$ cat config.mk
export PLATFORM = ihp-sg13g2
export DESIGN_NAME = trainer_sweep_controller
export DESIGN_NICKNAME = d
export VERILOG_FILES = /design/src/rtl/trainer_pkg.sv /design/src/rtl/trainer_dwell_timer.sv /design/src/rtl/trainer_sweep_controller.sv
export SDC_FILE = /design/constraint.sdc
export NUM_CORES = 1
export LEC_CHECK = 0
export BUFFER_PORTS_ARGS = -buffer_cell sg13g2_buf_2
export CAP_MARGIN = 0
export CELL_PAD_IN_SITES_DETAIL_PLACEMENT = 1
export CELL_PAD_IN_SITES_GLOBAL_PLACEMENT = 1
export CORE_MARGIN = 25
export CORE_UTILIZATION = 46
export DETAILED_ROUTE_END_ITERATION = 12
export PLACE_DENSITY_LB_ADDON = 0.1
export SYNTH_ARGS = -nofsm -noshare
export SYNTH_HDL_FRONTEND = slang
export SYNTH_SLANG_ARGS = --single-unit
$ cat constraint.sdc
create_clock -name clk -period 2.5 [get_ports clk]
set_input_delay 0 -clock clk [delete_from_list [all_inputs] [get_ports clk]]
set_output_delay 0 -clock clk [all_outputs]
set_load 0.05 [all_outputs]
$ cat src/rtl/trainer_pkg.sv
// Shared constants and types for the trainer sweep controller.
// Holds gate-select encodings, FSM state enum and the golden truth tables.
package trainer_pkg;

    localparam int unsigned GSEL_W  = 3;
    localparam int unsigned IDX_W   = 2;
    localparam int unsigned TABLE_W = 4;
    localparam int unsigned GATE_W  = 7;

    localparam logic [GSEL_W-1:0] GATE_AND   = 3'd0;
    localparam logic [GSEL_W-1:0] GATE_OR    = 3'd1;
    localparam logic [GSEL_W-1:0] GATE_NOT_A = 3'd2;
    localparam logic [GSEL_W-1:0] GATE_NAND  = 3'd3;
    localparam logic [GSEL_W-1:0] GATE_NOR   = 3'd4;
    localparam logic [GSEL_W-1:0] GATE_XOR   = 3'd5;
    localparam logic [GSEL_W-1:0] GATE_XNOR  = 3'd6;
    localparam logic [GSEL_W-1:0] GATE_RSVD  = 3'd7;

    typedef enum logic [1:0] {
        ST_IDLE,
        ST_APPLY,
        ST_CAPTURE,
        ST_CHECK
    } state_t;

    // Expected table per gate, bit index = {a,b}; reserved entry is all zero.
    localparam logic [TABLE_W-1:0] GOLDEN [8] = '{
        4'b1000,  // AND
        4'b1110,  // OR
        4'b0011,  // NOT_A
        4'b0111,  // NAND
        4'b0001,  // NOR
        4'b0110,  // XOR
        4'b1001,  // XNOR
        4'b0000   // reserved
    };

endpackage

$ cat src/rtl/trainer_dwell_timer.sv
// Dwell counter for the sweep controller.
// Ports: clk, rst_n (sync, active-low), ena (global freeze), load (latch
// terminal value from dwell, 0 treated as 1), dwell, clr (count to 0),
// inc (count up), tc_c (count has reached terminal value).
module trainer_dwell_timer #(
    parameter int unsigned DWELL_W = 16
) (
    input  logic               clk,
    input  logic               rst_n,
    input  logic               ena,
    input  logic               load,
    input  logic [DWELL_W-1:0] dwell,
    input  logic               clr,
    input  logic               inc,
    output logic               tc_c
);

    logic [DWELL_W-1:0] count_q, count_d;
    logic [DWELL_W-1:0] term_q,  term_d;

    // Next count and terminal value; clear wins over increment.
    always_comb begin
        count_d = count_q;
        term_d  = term_q;
        if (load) begin
            term_d = (dwell == '0) ? '0 : dwell - DWELL_W'(1);
        end
        if (clr) begin
            count_d = '0;
        end else if (inc) begin
            count_d = count_q + DWELL_W'(1);
        end
    end

    always_ff @(posedge clk) begin
        if (!rst_n) begin
            count_q <= '0;
            term_q  <= '0;
        end else if (ena) begin
            count_q <= count_d;
            term_q  <= term_d;
        end
    end

    assign tc_c = (count_q == term_q);

endmodule

$ cat src/rtl/trainer_sweep_controller.sv
// Sweeps a two-input gate datapath through {a,b}=00,01,10,11, captures the
// selected gate output into a truth table and checks it against the golden
// table for that gate.
// Ports: clk, rst_n (sync, active-low), ena (freeze when low), start,
// step_mode (0 auto / 1 manual), step, gate_sel, dwell, gate_out (datapath
// outputs) -> a, b (datapath drive), busy, done (1-cycle pulse), pass, err,
// table_out (captured table, bit index = {a,b}).
module trainer_sweep_controller
    import trainer_pkg::*;
#(
    parameter int unsigned DWELL_W = 16
) (
    input  logic               clk,
    input  logic               rst_n,
    input  logic               ena,
    input  logic               start,
    input  logic               step_mode,
    input  logic               step,
    input  logic [GSEL_W-1:0]  gate_sel,
    input  logic [DWELL_W-1:0] dwell,
    input  logic [GATE_W-1:0]  gate_out,
    output logic               a,
    output logic               b,
    output logic               busy,
    output logic               done,
    output logic               pass,
    output logic               err,
    output logic [TABLE_W-1:0] table_out
);

    state_t               state_q, state_d;
    logic [IDX_W-1:0]     idx_q, idx_d;
    logic [GSEL_W-1:0]    gsel_q, gsel_d;
    logic                 mode_q, mode_d;
    logic                 step_prev_q, step_prev_d;
    logic                 a_q, a_d;
    logic                 b_q, b_d;
    logic                 busy_q, busy_d;
    logic                 done_q, done_d;
    logic                 pass_q, pass_d;
    logic                 err_q, err_d;
    logic [TABLE_W-1:0]   table_q, table_d;

    logic                 tmr_load;
    logic                 tmr_clr;
    logic                 tmr_inc;
    logic                 tmr_tc;
    logic                 step_edge;
    logic [GATE_W:0]      gate_ext;

    // Pad to 8 entries so every gsel value indexes in range.
    assign gate_ext  = {1'b0, gate_out};
    assign step_edge = step & ~step_prev_q;

    trainer_dwell_timer #(
        .DWELL_W (DWELL_W)
    ) u_timer (
        .clk   (clk),
        .rst_n (rst_n),
        .ena   (ena),
        .load  (tmr_load),
        .dwell (dwell),
        .clr   (tmr_clr),
        .inc   (tmr_inc),
        .tc_c  (tmr_tc)
    );

    // Next-state, capture and output logic.
    always_comb begin
        state_d     = state_q;
        idx_d       = idx_q;
        gsel_d      = gsel_q;
        mode_d      = mode_q;
        step_prev_d = step;
        a_d         = a_q;
        b_d         = b_q;
        done_d      = 1'b0;
        pass_d      = pass_q;
        err_d       = err_q;
        table_d     = table_q;
        tmr_load    = 1'b0;
        tmr_clr     = 1'b0;
        tmr_inc     = 1'b0;

        case (state_q)
            ST_IDLE: begin
                if (start) begin
                    gsel_d   = gate_sel;
                    mode_d   = step_mode;
                    table_d  = '0;
                    pass_d   = 1'b0;
                    idx_d    = '0;
                    a_d      = 1'b0;
                    b_d      = 1'b0;
                    tmr_load = 1'b1;
                    tmr_clr  = 1'b1;
                    err_d    = (gate_sel == GATE_RSVD);
                    state_d  = (gate_sel == GATE_RSVD) ? ST_CHECK : ST_APPLY;
                end
            end
            ST_APPLY: begin
                if (mode_q) begin
                    if (step_edge) begin
                        state_d = ST_CAPTURE;
                    end
                end else if (tmr_tc) begin
                    state_d = ST_CAPTURE;
                end else begin
                    tmr_inc = 1'b1;
                end
            end
            ST_CAPTURE: begin
                table_d[idx_q] = gate_ext[gsel_q];
                tmr_clr        = 1'b1;
                if (idx_q == IDX_W'(3)) begin
                    state_d = ST_CHECK;
                end else begin
                    idx_d      = idx_q + IDX_W'(1);
                    {a_d, b_d} = idx_q + IDX_W'(1);
                    state_d    = ST_APPLY;
                end
            end
            ST_CHECK: begin
                pass_d  = ~err_q & (table_q == GOLDEN[gsel_q]);
                done_d  = 1'b1;
                state_d = ST_IDLE;
            end
            default: begin
                state_d = ST_IDLE;
            end
        endcase

        busy_d = (state_d != ST_IDLE);
    end

    // State register; ena low freezes everything, including done.
    always_ff @(posedge clk) begin
        if (!rst_n) begin
            state_q     <= ST_IDLE;
            idx_q       <= '0;
            gsel_q      <= '0;
            mode_q      <= 1'b0;
            step_prev_q <= 1'b0;
            a_q         <= 1'b0;
            b_q         <= 1'b0;
            busy_q      <= 1'b0;
            done_q      <= 1'b0;
            pass_q      <= 1'b0;
            err_q       <= 1'b0;
            table_q     <= '0;
        end else if (ena) begin
            state_q     <= state_d;
            idx_q       <= idx_d;
            gsel_q      <= gsel_d;
            mode_q      <= mode_d;
            step_prev_q <= step_prev_d;
            a_q         <= a_d;
            b_q         <= b_d;
            busy_q      <= busy_d;
            done_q      <= done_d;
            pass_q      <= pass_d;
            err_q       <= err_d;
            table_q     <= table_d;
        end
    end

    assign a         = a_q;
    assign b         = b_q;
    assign busy      = busy_q;
    assign done      = done_q;
    assign pass      = pass_q;
    assign err       = err_q;
    assign table_out = table_q;

endmodule

==> reports/qor.csv, run 1 <==
metric,value,unit
number of primary I/O pins,42,
final estimated routing congestion in global placement,0.513,
Placement Setup Slack,744,ps
GRT Residual Overflow,0,
register-to-register path setup slack,680,ps
synthesized flop and latch total,49,
sequence of cells on the critical path,dlygate4sd3_1 > buf_2 > inv_1 > nor2_1 > nor2b_1 > a22oi_1 > buf_1 > buf_1 > or3_1 > a21oi_1,
critical path class,in -> reg,
number of gates on the worst path with buffers counted,10,
average cell area after synthesis,15.9,um^2
final wirelength,10900,um
share of total power consumed by net switching,18.0,%
number of antenna repair diodes,0,
DR WL Metal3,4530,um
max_cap viols,0,
top routing layer in use,Metal4,
WHS,18.9,ps
nature of the critical path endpoint,flip-flop,
CP Max Fanout,8,
CTS root buf,buf_4,
maximum number of pins on one net before global-route repair,9,
DIE WIDTH,156,um
Setup crit start,ena,
share of the synthesized area in the top cell type,46.8,%
TritonCTS clock tree,done,
max-fanout violation count,0,
PnR Total Power,1.59,mW
result of the run,completed,
core outline area,0.0107,mm^2
maximum vdd ir drop,3.38,mV
number of endpoints with negative hold slack in the final report,0,
input/output buffers,41,
number of antenna violations at the first check in global routing,0,
internal power of the cells,1.30,mW
final max-slew violation count,0,
crit path time final,1830,ps
Max Freq,0.547,GHz
deepest clock path buffer count,2,
Routed wire per std cell,24.4,um
Detail Placement HPWL,8330,um
areal power density over the cells,252,mW/mm^2
number of buffers inserted during clock tree synthesis,9,
initial core utilization,47.8,%
Setup Skew,4.01,ps
H-tree depth,3,
setup repair after global routing missed its margin,no,
cell types with the highest counts after synthesis,"dfrbpq_1, nand2_1, o21ai_1",
Yosys Warn Count,1,
peak per-stage delay on the critical path,340,ps
number of cells upsized or downsized after cts,0,
netlist area before placement,0.00513,mm^2
static leakage,261,nW
Crit path max-delay family,buffers and inverters,
most used standard cell by instance count after synthesis,dfrbpq_1,
gate count after technology mapping,322,
wire length of the first global-routing pass,17600,um
worst rel slew slack,87.5,%
Post-Route Setup TNS,0,ps
number of global-route vias before repair,2698,
die span in y,156,um
clock slew at the register clock pins of the worst setup and hold paths,50,ps
Buffers & Inverters on Critical Path,5,
critical hold path startpoint,dwell[1],
fraction of layout instances using a drive strength above 1,12.1,%
final setup violation count,0,
switching power total,0.285,mW
net total in the final layout,475,
Clock power frac,20.3,%
Core Rows,27,
Synth area leaders,"dfrbpq_1, xor2_1, o21ai_1, a21oi_1, nand2_1",
drt drc,0,
worst reg2reg path depth,9,
routed length on Metal4,81,um
number of unique standard cell types used by synthesis,32,
combinational power share,10.1,%
aggregate global-route resource usage,6.44,%
element type at the critical path start,input port,
full die area,0.0242,mm^2
synthesis-to-layout area growth,22.7,%
required time at the endpoint of the critical path,2610,ps
later-pin clock latency in the skew report,240,ps
register area share after synthesis,46.8,%
fin crit share,73.1,%
CP max-delay cell,dlygate4sd3_1,
antenna-violating nets left,0,
Num Clock Sinks,49,
Least-Margin Pin Slew,314,ps
CP most frequent cell,buf_1,
DRT Pass-1 Iters,4,
endpoint arrival time on the critical path,1940,ps
wire length on Metal2,6300,um
# Taps,0,
portion of total power attributed to sequential cells,69.6,%
type of the worst min-delay path,in -> reg,
final worst-path setup slack,672,ps
top cell type by total area after synthesis,dfrbpq_1,
Reg2Reg Launch Point,u_timer.count_q[12],
instance count along the most critical hold path,3,
detailed router's first-iteration violation count,131,
"Primary FF master, synth",dfrbpq_1,
via count,2507,
via/cell ratio,5.60,
[state kept, by name, indices dropped and copies added, names as in the netlist]
signal and count:
table_out 4, err 1, u_timer.count_q 16, state_q 2
step_prev_q 1, busy 1, u_timer.term_q 16, idx_q 2
gsel_q 3, mode_q 1, done 1, pass 1
[worst paths after layout]
kind	endpoint
max	u_timer.count_q[11]
min	u_timer.term_q[1]
max reg2reg	u_timer.count_q[11]
min reg2reg	u_timer.term_q[1]
[routing by layer]
layer	GRT usage, %	vias to the layer above
Metal1	-	1364
Metal2	17.2	1123
Metal3	9.50	20
Metal4	0	0
Metal5	0	-
[placed cells by master (no fill, tap or decap)]
| cell | count |
|---|---|
| nand3_1 | 15 |
| nor2b_1 | 15 |
| or2_2 | 1 |
| nand2b_1 | 5 |
| and2_1 | 7 |
| or3_1 | 12 |
| inv_1 | 16 |
| buf_4 | 9 |
| nor4_1 | 7 |
| dfrbpq_1 | 49 |
| or4_2 | 1 |
| buf_2 | 41 |
| and3_1 | 1 |
| xnor2_1 | 8 |
| buf_1 | 16 |
| nor4_2 | 2 |
| or2_1 | 2 |
| a21oi_1 | 35 |
| nor2_1 | 18 |
| and4_1 | 1 |
| mux4_1 | 1 |
| nand2_1 | 36 |
| nor3_1 | 5 |
| nand4_1 | 7 |
| dlygate4sd3_1 | 17 |
| a22oi_1 | 2 |
| xor2_1 | 23 |
| mux2_1 | 4 |
| nand3b_1 | 5 |
| tiehi | 49 |
| o21ai_1 | 36 |
| a221oi_1 | 2 |
[kinds of logic (layout without fill, tap and decap cells)]
logic type	count (synthesis)	count (layout)	share of synthesized area (%)
AND/OR/NAND/NOR	140	140	25.4
AO/OA/AOI/OAI	75	75	13.5
buffers and inverters	21	99	3.22
multiplexers	5	5	2.16
flip-flops	49	49	46.8
other	1	49	0.141
XOR/XNOR	31	31	8.77
[tightest hold or removal path, delay by kind of cell]
family	cells	cell delay (ps)
compound gates	1	60
buf+inv	1	80
xor+xnor	1	90
[layout make-up]
| cell class | instances | area, um^2 |
|---|---|---|
| repair buffers | 74 | 766 |
| clock buffers | 9 | 131 |
| clock inverters | 7 | 38.1 |
| multi-input cells | 251 | 2560 |
| inverters | 9 | 49.0 |
| tie cells | 49 | 356 |
| flip-flops and latches | 49 | 2400 |
| fillers | 742 | 4430 |
[power by group through the flow]
stage               logic [mW]  registers [mW]  clock network, mW
global route             0.178            1.10              0.370
floorplan               0.0863            1.12                  0
detailed placement       0.142            1.12                  0
global placement         0.137            1.12                  0
CTS                      0.158            1.10              0.336
finish                   0.160            1.10              0.322
[repair_timing]
item,4_1_cts,5_1_grt
endpoints found under the hold margin,17,0
hold buffers,17,0
setup buffers,0,0
[through the flow]
stage | instances | cell area [um^2] | utilization [%]
finish | 448 | 6300 | 58.7
global route | 448 | 6300 | 58.7
CTS | 448 | 6300 | 58.7
detailed placement | 415 | 5850 | 54.5
global placement | 415 | 5850 | 54.5
floorplan | 370 | 5480 | -
Note: power is estimated with default switching activity, not from simulation.
==> run 2, diff against run 1 <==
==> constraint.sdc (replaced) <==
create_clock -name clk -period 1.9 [get_ports clk]
set_input_delay 0 -clock clk [delete_from_list [all_inputs] [get_ports clk]]
set_output_delay 0 -clock clk [all_outputs]
set_load 0.05 [all_outputs]
==> reports/qor.csv, run 2 (same netlist as run 1, synthesis figures left out) <==
metric,value,unit,change
result of the run,completed,,unchanged
drt drc,0,,unchanged
reg2reg end,state_q[1],,was u_timer.count_q[11]
CTS root buf,buf_4,,unchanged
critical hold path startpoint,dwell[3],,was dwell[1]
Core Rows,27,,unchanged
core outline area,0.0107,mm^2,unchanged
Num Clock Sinks,49,,unchanged
nature of the critical path endpoint,flip-flop,,unchanged
H-tree depth,3,,unchanged
via count,2508,,was 2507
number of hold-repair buffers added at the cts stage,15,,was 17
deepest clock path buffer count,2,,unchanged
CP Max Fanout,6,,was 8
DIE WIDTH,156,um,unchanged
via/cell ratio,5.60,,about the same
count of buffers added by post-CTS timing repair for setup,0,,unchanged
max-fanout violation count,0,,unchanged
final estimated routing congestion in global placement,0.515,,was 0.513
number of antenna repair diodes,0,,unchanged
crit path time final,1730,ps,
TritonCTS clock tree,done,,unchanged
endpoint arrival time on the critical path,1850,ps,was 1940 ps
later-pin clock latency in the skew report,230,ps,was 240 ps
Detail Placement HPWL,8430,um,was 8330 um
element type at the critical path start,flip-flop,,was input port
net total in the final layout,475,,unchanged
post-route non-filler standard cell count,448,,unchanged
static leakage,260,nW,was 261 nW
synthesis-to-layout area growth,22.6,%,was 22.7%
Post-Route Setup TNS,0,ps,unchanged
register-to-register path setup slack,170,ps,was 680 ps
# Taps,0,,unchanged
instance count along the most critical hold path,3,,unchanged
Finished Cell Area,0.00629,mm^2,was 0.00630 mm^2
worst rel slew slack,87.8,%,was 87.5%
Setup crit start,u_timer.count_q[6],,was ena
number of primary I/O pins,42,,unchanged
setup repair after global routing missed its margin,no,,unchanged
wire length of the first global-routing pass,17300,um,was 17600 um
clock slew at the register clock pins of the worst setup and hold paths,50,ps,about the same
number of global-route vias before repair,2768,,was 2698
DRT Pass-1 Iters,4,,unchanged
max_cap viols,0,,unchanged
final wirelength,10700,um,was 10900 um
areal power density over the cells,332,mW/mm^2,was 252 mW/mm^2
number of antenna violations at the first check in global routing,0,,unchanged
Hold Crit Endpoint,u_timer.term_q[3],,was u_timer.term_q[1]
type of the worst min-delay path,in -> reg,,unchanged
Reg2Reg Launch Point,u_timer.count_q[6],,was u_timer.count_q[12]
input/output buffers,41,,unchanged
final worst-path setup slack,168,ps,was 672 ps
"top library cells by usage in the layout, fill and taps aside","dfrbpq_1, tiehi, buf_2",,unchanged
critical path class,reg -> reg,,was in -> reg
number of buffers inserted during clock tree synthesis,9,,unchanged
Routed wire per std cell,23.9,um,was 24.4 um
GRT Residual Overflow,0,,unchanged
detailed router's first-iteration violation count,147,,was 131
cell area reported after detailed placement,0.00586,mm^2,was 0.00585 mm^2
Setup Skew,4.88,ps,was 4.01 ps
die span in y,156,um,unchanged
final max-slew violation count,0,,unchanged
Placement Setup Slack,312,ps,was 744 ps
aggregate global-route resource usage,6.29,%,was 6.44%
required time at the endpoint of the critical path,2020,ps,was 2610 ps
maximum number of pins on one net before global-route repair,9,,unchanged
antenna-violating nets left,0,,unchanged
maximum vdd ir drop,3.52,mV,was 3.38 mV
fillcell total,752,,was 742
Least-Margin Pin Slew,306,ps,was 314 ps
worst reg2reg path depth,8,,was 9
area taken by flip-flops and latches,0.00240,mm^2,unchanged
full die area,0.0242,mm^2,unchanged
placed cells,416,,was 415
fin crit share,91.2,%,
final setup violation count,0,,unchanged
area of combinational cells with multiple inputs,0.00256,mm^2,unchanged
number of cells upsized or downsized after cts,0,,unchanged
number of endpoints with negative hold slack in the final report,0,,unchanged
Max Freq,0.577,GHz,
fraction of layout instances using a drive strength above 1,12.1,%,unchanged
initial core utilization,47.8,%,unchanged
[run 2: cell count changes in the layout (fill, tap and decap cells not counted)]
cell	change
buf_1	+1
dlygate4sd3_1	-1
[run 2: final cells by class]
| type | instances | area share (%) |
|---|---|---|
| Timing Repair Buffer | 74 | 12.0 |
| Multi-Input combinational cell | 251 | 40.7 |
| Inverter | 9 | 0.779 |
| Clock inverter | 7 | 0.606 |
| Sequential cell | 49 | 38.2 |
| Clock buffer | 9 | 2.08 |
| Tie cell | 49 | 5.65 |
[run 2: critical path, stage by stage, from the launching register on]
cell and delay, ps:
dfrbpq_1 230, xor2_1 120, nor4_1 190, nand4_1 170
buf_1 170, o21ai_1 150, a21oi_1 90, a21oi_1 90
dlygate4sd3_1 390
[run 2: how the worst max path moves through the flow]
stage,to,depth (start not counted)
global placement,u_timer.term_q[5],8
detailed placement,u_timer.term_q[7],8
floorplan,u_timer.count_q[13],8
global route,state_q[1],8
finish,state_q[1],8
CTS,u_timer.term_q[7],9
[run 2: layer usage]
layer	share of wire (%)	GRT usage, %	wire [um]
Metal2	55	15.8	5900
Metal3	44	10.0	4690
Metal4	1.0	0	112
Metal5	0	0	0
[run 2: through the flow]
| step | total power, mW | utilization [%] | hold slack, ps |
|---|---|---|---|
| 5_1_grt | 2.17 | 58.6 | 9.56 |
| 2_1_floorplan | 1.59 | - | 72.0 |
| 3_5_place_dp | 1.66 | 54.6 | 190 |
| 6_report | 2.09 | 58.6 | 24.7 |
| 3_3_place_gp | 1.65 | 54.6 | 172 |
| 4_1_cts | 2.10 | 58.5 | 1.93 |
[run 2: power breakdown]
| part | switching (mW) | total, mW | internal (mW) |
|---|---|---|---|
| clock network | 0.237 | 0.423 | 0.186 |
| registers | 0.0187 | 1.45 | 1.43 |
| logic | 0.119 | 0.212 | 0.0929 |
==> run 3, diff against run 2 <==
--- a/config.mk
+++ b/config.mk
@@ -10,7 +10,7 @@
 export CELL_PAD_IN_SITES_DETAIL_PLACEMENT = 1
 export CELL_PAD_IN_SITES_GLOBAL_PLACEMENT = 1
 export CORE_MARGIN = 25
-export CORE_UTILIZATION = 46
+export CORE_UTILIZATION = 42
 export DETAILED_ROUTE_END_ITERATION = 12
 export PLACE_DENSITY_LB_ADDON = 0.1
 export SYNTH_ARGS = -nofsm -noshare
==> reports/qor.csv, run 3 (same netlist as run 1, synthesis figures left out) <==
metric,value,unit,change
Setup crit start,dwell[0],,was u_timer.count_q[6]
Setup Skew,7.02,ps,was 4.88 ps
CP most frequent cell,dlygate4sd3_1,,was a21oi_1
Least-Margin Pin Slew,299,ps,was 306 ps
crit path time final,1710,ps,was 1730 ps
element type at the critical path start,input port,,was flip-flop
worst rel slew slack,88.1,%,was 87.8%
result of the run,completed,,unchanged
# Taps,0,,unchanged
CP max-delay cell,dlygate4sd3_1,,unchanged
number of buffers inserted during clock tree synthesis,9,,unchanged
number of global-route vias before repair,2730,,was 2768
detailed router's first-iteration violation count,142,,was 147
"top library cells by usage in the layout, fill and taps aside","dfrbpq_1, tiehi, buf_2",,unchanged
Routed wire per std cell,23.3,um,was 23.9 um
DRT Pass-1 Iters,4,,unchanged
DIE WIDTH,161,um,was 156 um
nature of the critical path endpoint,flip-flop,,unchanged
PnR Total Power,2.10,mW,was 2.09 mW
sequence of cells on the critical path,dlygate4sd3_1 > buf_2 > or4_2 > nor4_2 > nand3b_1 > nand2b_1 > nor2_1 > o21ai_1 > dlygate4sd3_1,,was xor2_1 > nor4_1 > nand4_1 > buf_1 > o21ai_1 > a21oi_1 > a21oi_1 > dlygate4sd3_1
routed length on Metal4,122,um,was 112 um
areal power density over the cells,329,mW/mm^2,was 332 mW/mm^2
H-tree depth,3,,unchanged
static leakage,313,nW,was 260 nW
deepest clock path buffer count,2,,unchanged
synthesis-to-layout area growth,24.3,%,was 22.6%
WHS,14.9,ps,was 24.7 ps
clock slew at the register clock pins of the worst setup and hold paths,50,ps,about the same
drt drc,0,,unchanged
die span in y,161,um,was 156 um
maximum vdd ir drop,2.94,mV,was 3.52 mV
CTS root buf,buf_4,,unchanged
via/cell ratio,5.57,,was 5.60
fillcell total,811,,was 752
Reg2Reg Launch Point,u_timer.count_q[12],,was u_timer.count_q[6]
max-fanout violation count,0,,unchanged
critical path class,in -> reg,,was reg -> reg
input/output buffers,41,,unchanged
worst setup path endpoint,u_timer.term_q[15],,was state_q[1]
Post-Route Setup TNS,0,ps,unchanged
GRT Residual Overflow,0,,unchanged
number of endpoints with negative hold slack in the final report,0,,unchanged
final wirelength,10600,um,was 10700 um
final estimated routing congestion in global placement,0.517,,was 0.515
endpoint arrival time on the critical path,1840,ps,was 1850 ps
final setup violation count,0,,unchanged
required time at the endpoint of the critical path,2030,ps,was 2020 ps
via count,2530,,was 2508
full die area,0.0258,mm^2,was 0.0242 mm^2
setup repair after global routing missed its margin,no,,unchanged
Detail Placement HPWL,8210,um,was 8430 um
DR WL Metal3,4710,um,was 4690 um
wire length on Metal2,5750,um,was 5900 um
Num Clock Sinks,49,,unchanged
worst reg2reg path depth,8,,unchanged
antenna-violating nets left,0,,unchanged
CP Max Fanout,5,,was 6
maximum number of pins on one net before global-route repair,9,,unchanged
number of antenna repair diodes,0,,unchanged
peak per-stage delay on the critical path,370,ps,was 390 ps
final max-slew violation count,0,,unchanged
net total in the final layout,481,,was 475
Core Rows,28,,was 27
aggregate global-route resource usage,5.71,%,was 6.29%
initial core utilization,44.1,%,was 47.8%
number of primary I/O pins,42,,unchanged
type of the worst min-delay path,in -> reg,,unchanged
register-to-register path setup slack,200,ps,was 170 ps
TritonCTS clock tree,done,,unchanged
fraction of layout instances using a drive strength above 1,12.1,%,about the same
core outline area,0.0116,mm^2,was 0.0107 mm^2
max_cap viols,0,,unchanged
Max Freq,0.586,GHz,was 0.577 GHz
reg2reg end,state_q[1],,unchanged
wire length of the first global-routing pass,17000,um,was 17300 um
number of antenna violations at the first check in global routing,0,,unchanged
count of buffers added by post-CTS timing repair for setup,0,,unchanged
fin crit share,89.8,%,was 91.2%
later-pin clock latency in the skew report,240,ps,was 230 ps
[run 3: changes by cell type in the layout (fill, tap and decap cells not counted)]
cell,previous run,this run
nor4_2,2,3
buf_1,17,19
dlygate4sd3_1,16,20
nor4_1,7,6
[run 3: layout make-up]
cell class	count	area, um^2	area share [%]
clock inverters	7	38.1	0.597
inverters	9	49.0	0.768
multi-input cells	251	2570	40.3
repair buffers	80	836	13.1
clock buffers	9	131	2.05
tie cells	49	356	5.57
flip-flops and latches	49	2400	37.6
[run 3: repair_timing]
action / 4_1_cts / 5_1_grt
endpoints found under the hold margin: 16 / 0
endpoints found under the setup margin: 0 / 1
hold buffers: 20 / 0
resized for setup: 0 / 1
[run 3: how the worst min path moves through the flow]
stage,startpoint,endpoint,slack (ps),cells after the start
3_3_place_gp,rst_n,state_q[1],180,3
4_1_cts,dwell[14],u_timer.term_q[14],7,3
6_report,dwell[14],u_timer.term_q[14],10,3
2_1_floorplan,ena,state_q[1],70,1
5_1_grt,dwell[8],u_timer.term_q[8],2,3
3_5_place_dp,step_mode,mode_q,180,3
[run 3: routing by layer]
metal	track usage, %	part of all wire (%)	vias to the layer above
Metal1	-	-	1373
Metal5	0	0.019	-
Metal3	8.95	44	32
Metal4	0	1.2	2
Metal2	14.5	54	1123
[run 3: metrics by stage]
stage / cells / worst slack (ps) / instance area (um^2) / util (%)
after floorplan: 370 / 608 / 5480 / -
after global placement: 418 / 396 / 5870 / 50.5
after detailed placement: 418 / 352 / 5870 / 50.5
after CTS: 454 / 177 / 6370 / 54.7
after global routing: 454 / 72.6 / 6380 / 54.8
final: 454 / 193 / 6380 / 54.8
[run 3: report_power, final]
group	total (mW)	internal, mW	switching, mW
registers	1.45	1.43	0.0195
clock network	0.435	0.186	0.249
logic	0.215	0.0975	0.117
[run 3: worst max-delay path, delay by kind of cell]
family,cells,cell delay [ps]
AO/OA/AOI/OAI,1,60
buffers and inverters,3,830
AND/OR/NAND/NOR,5,940
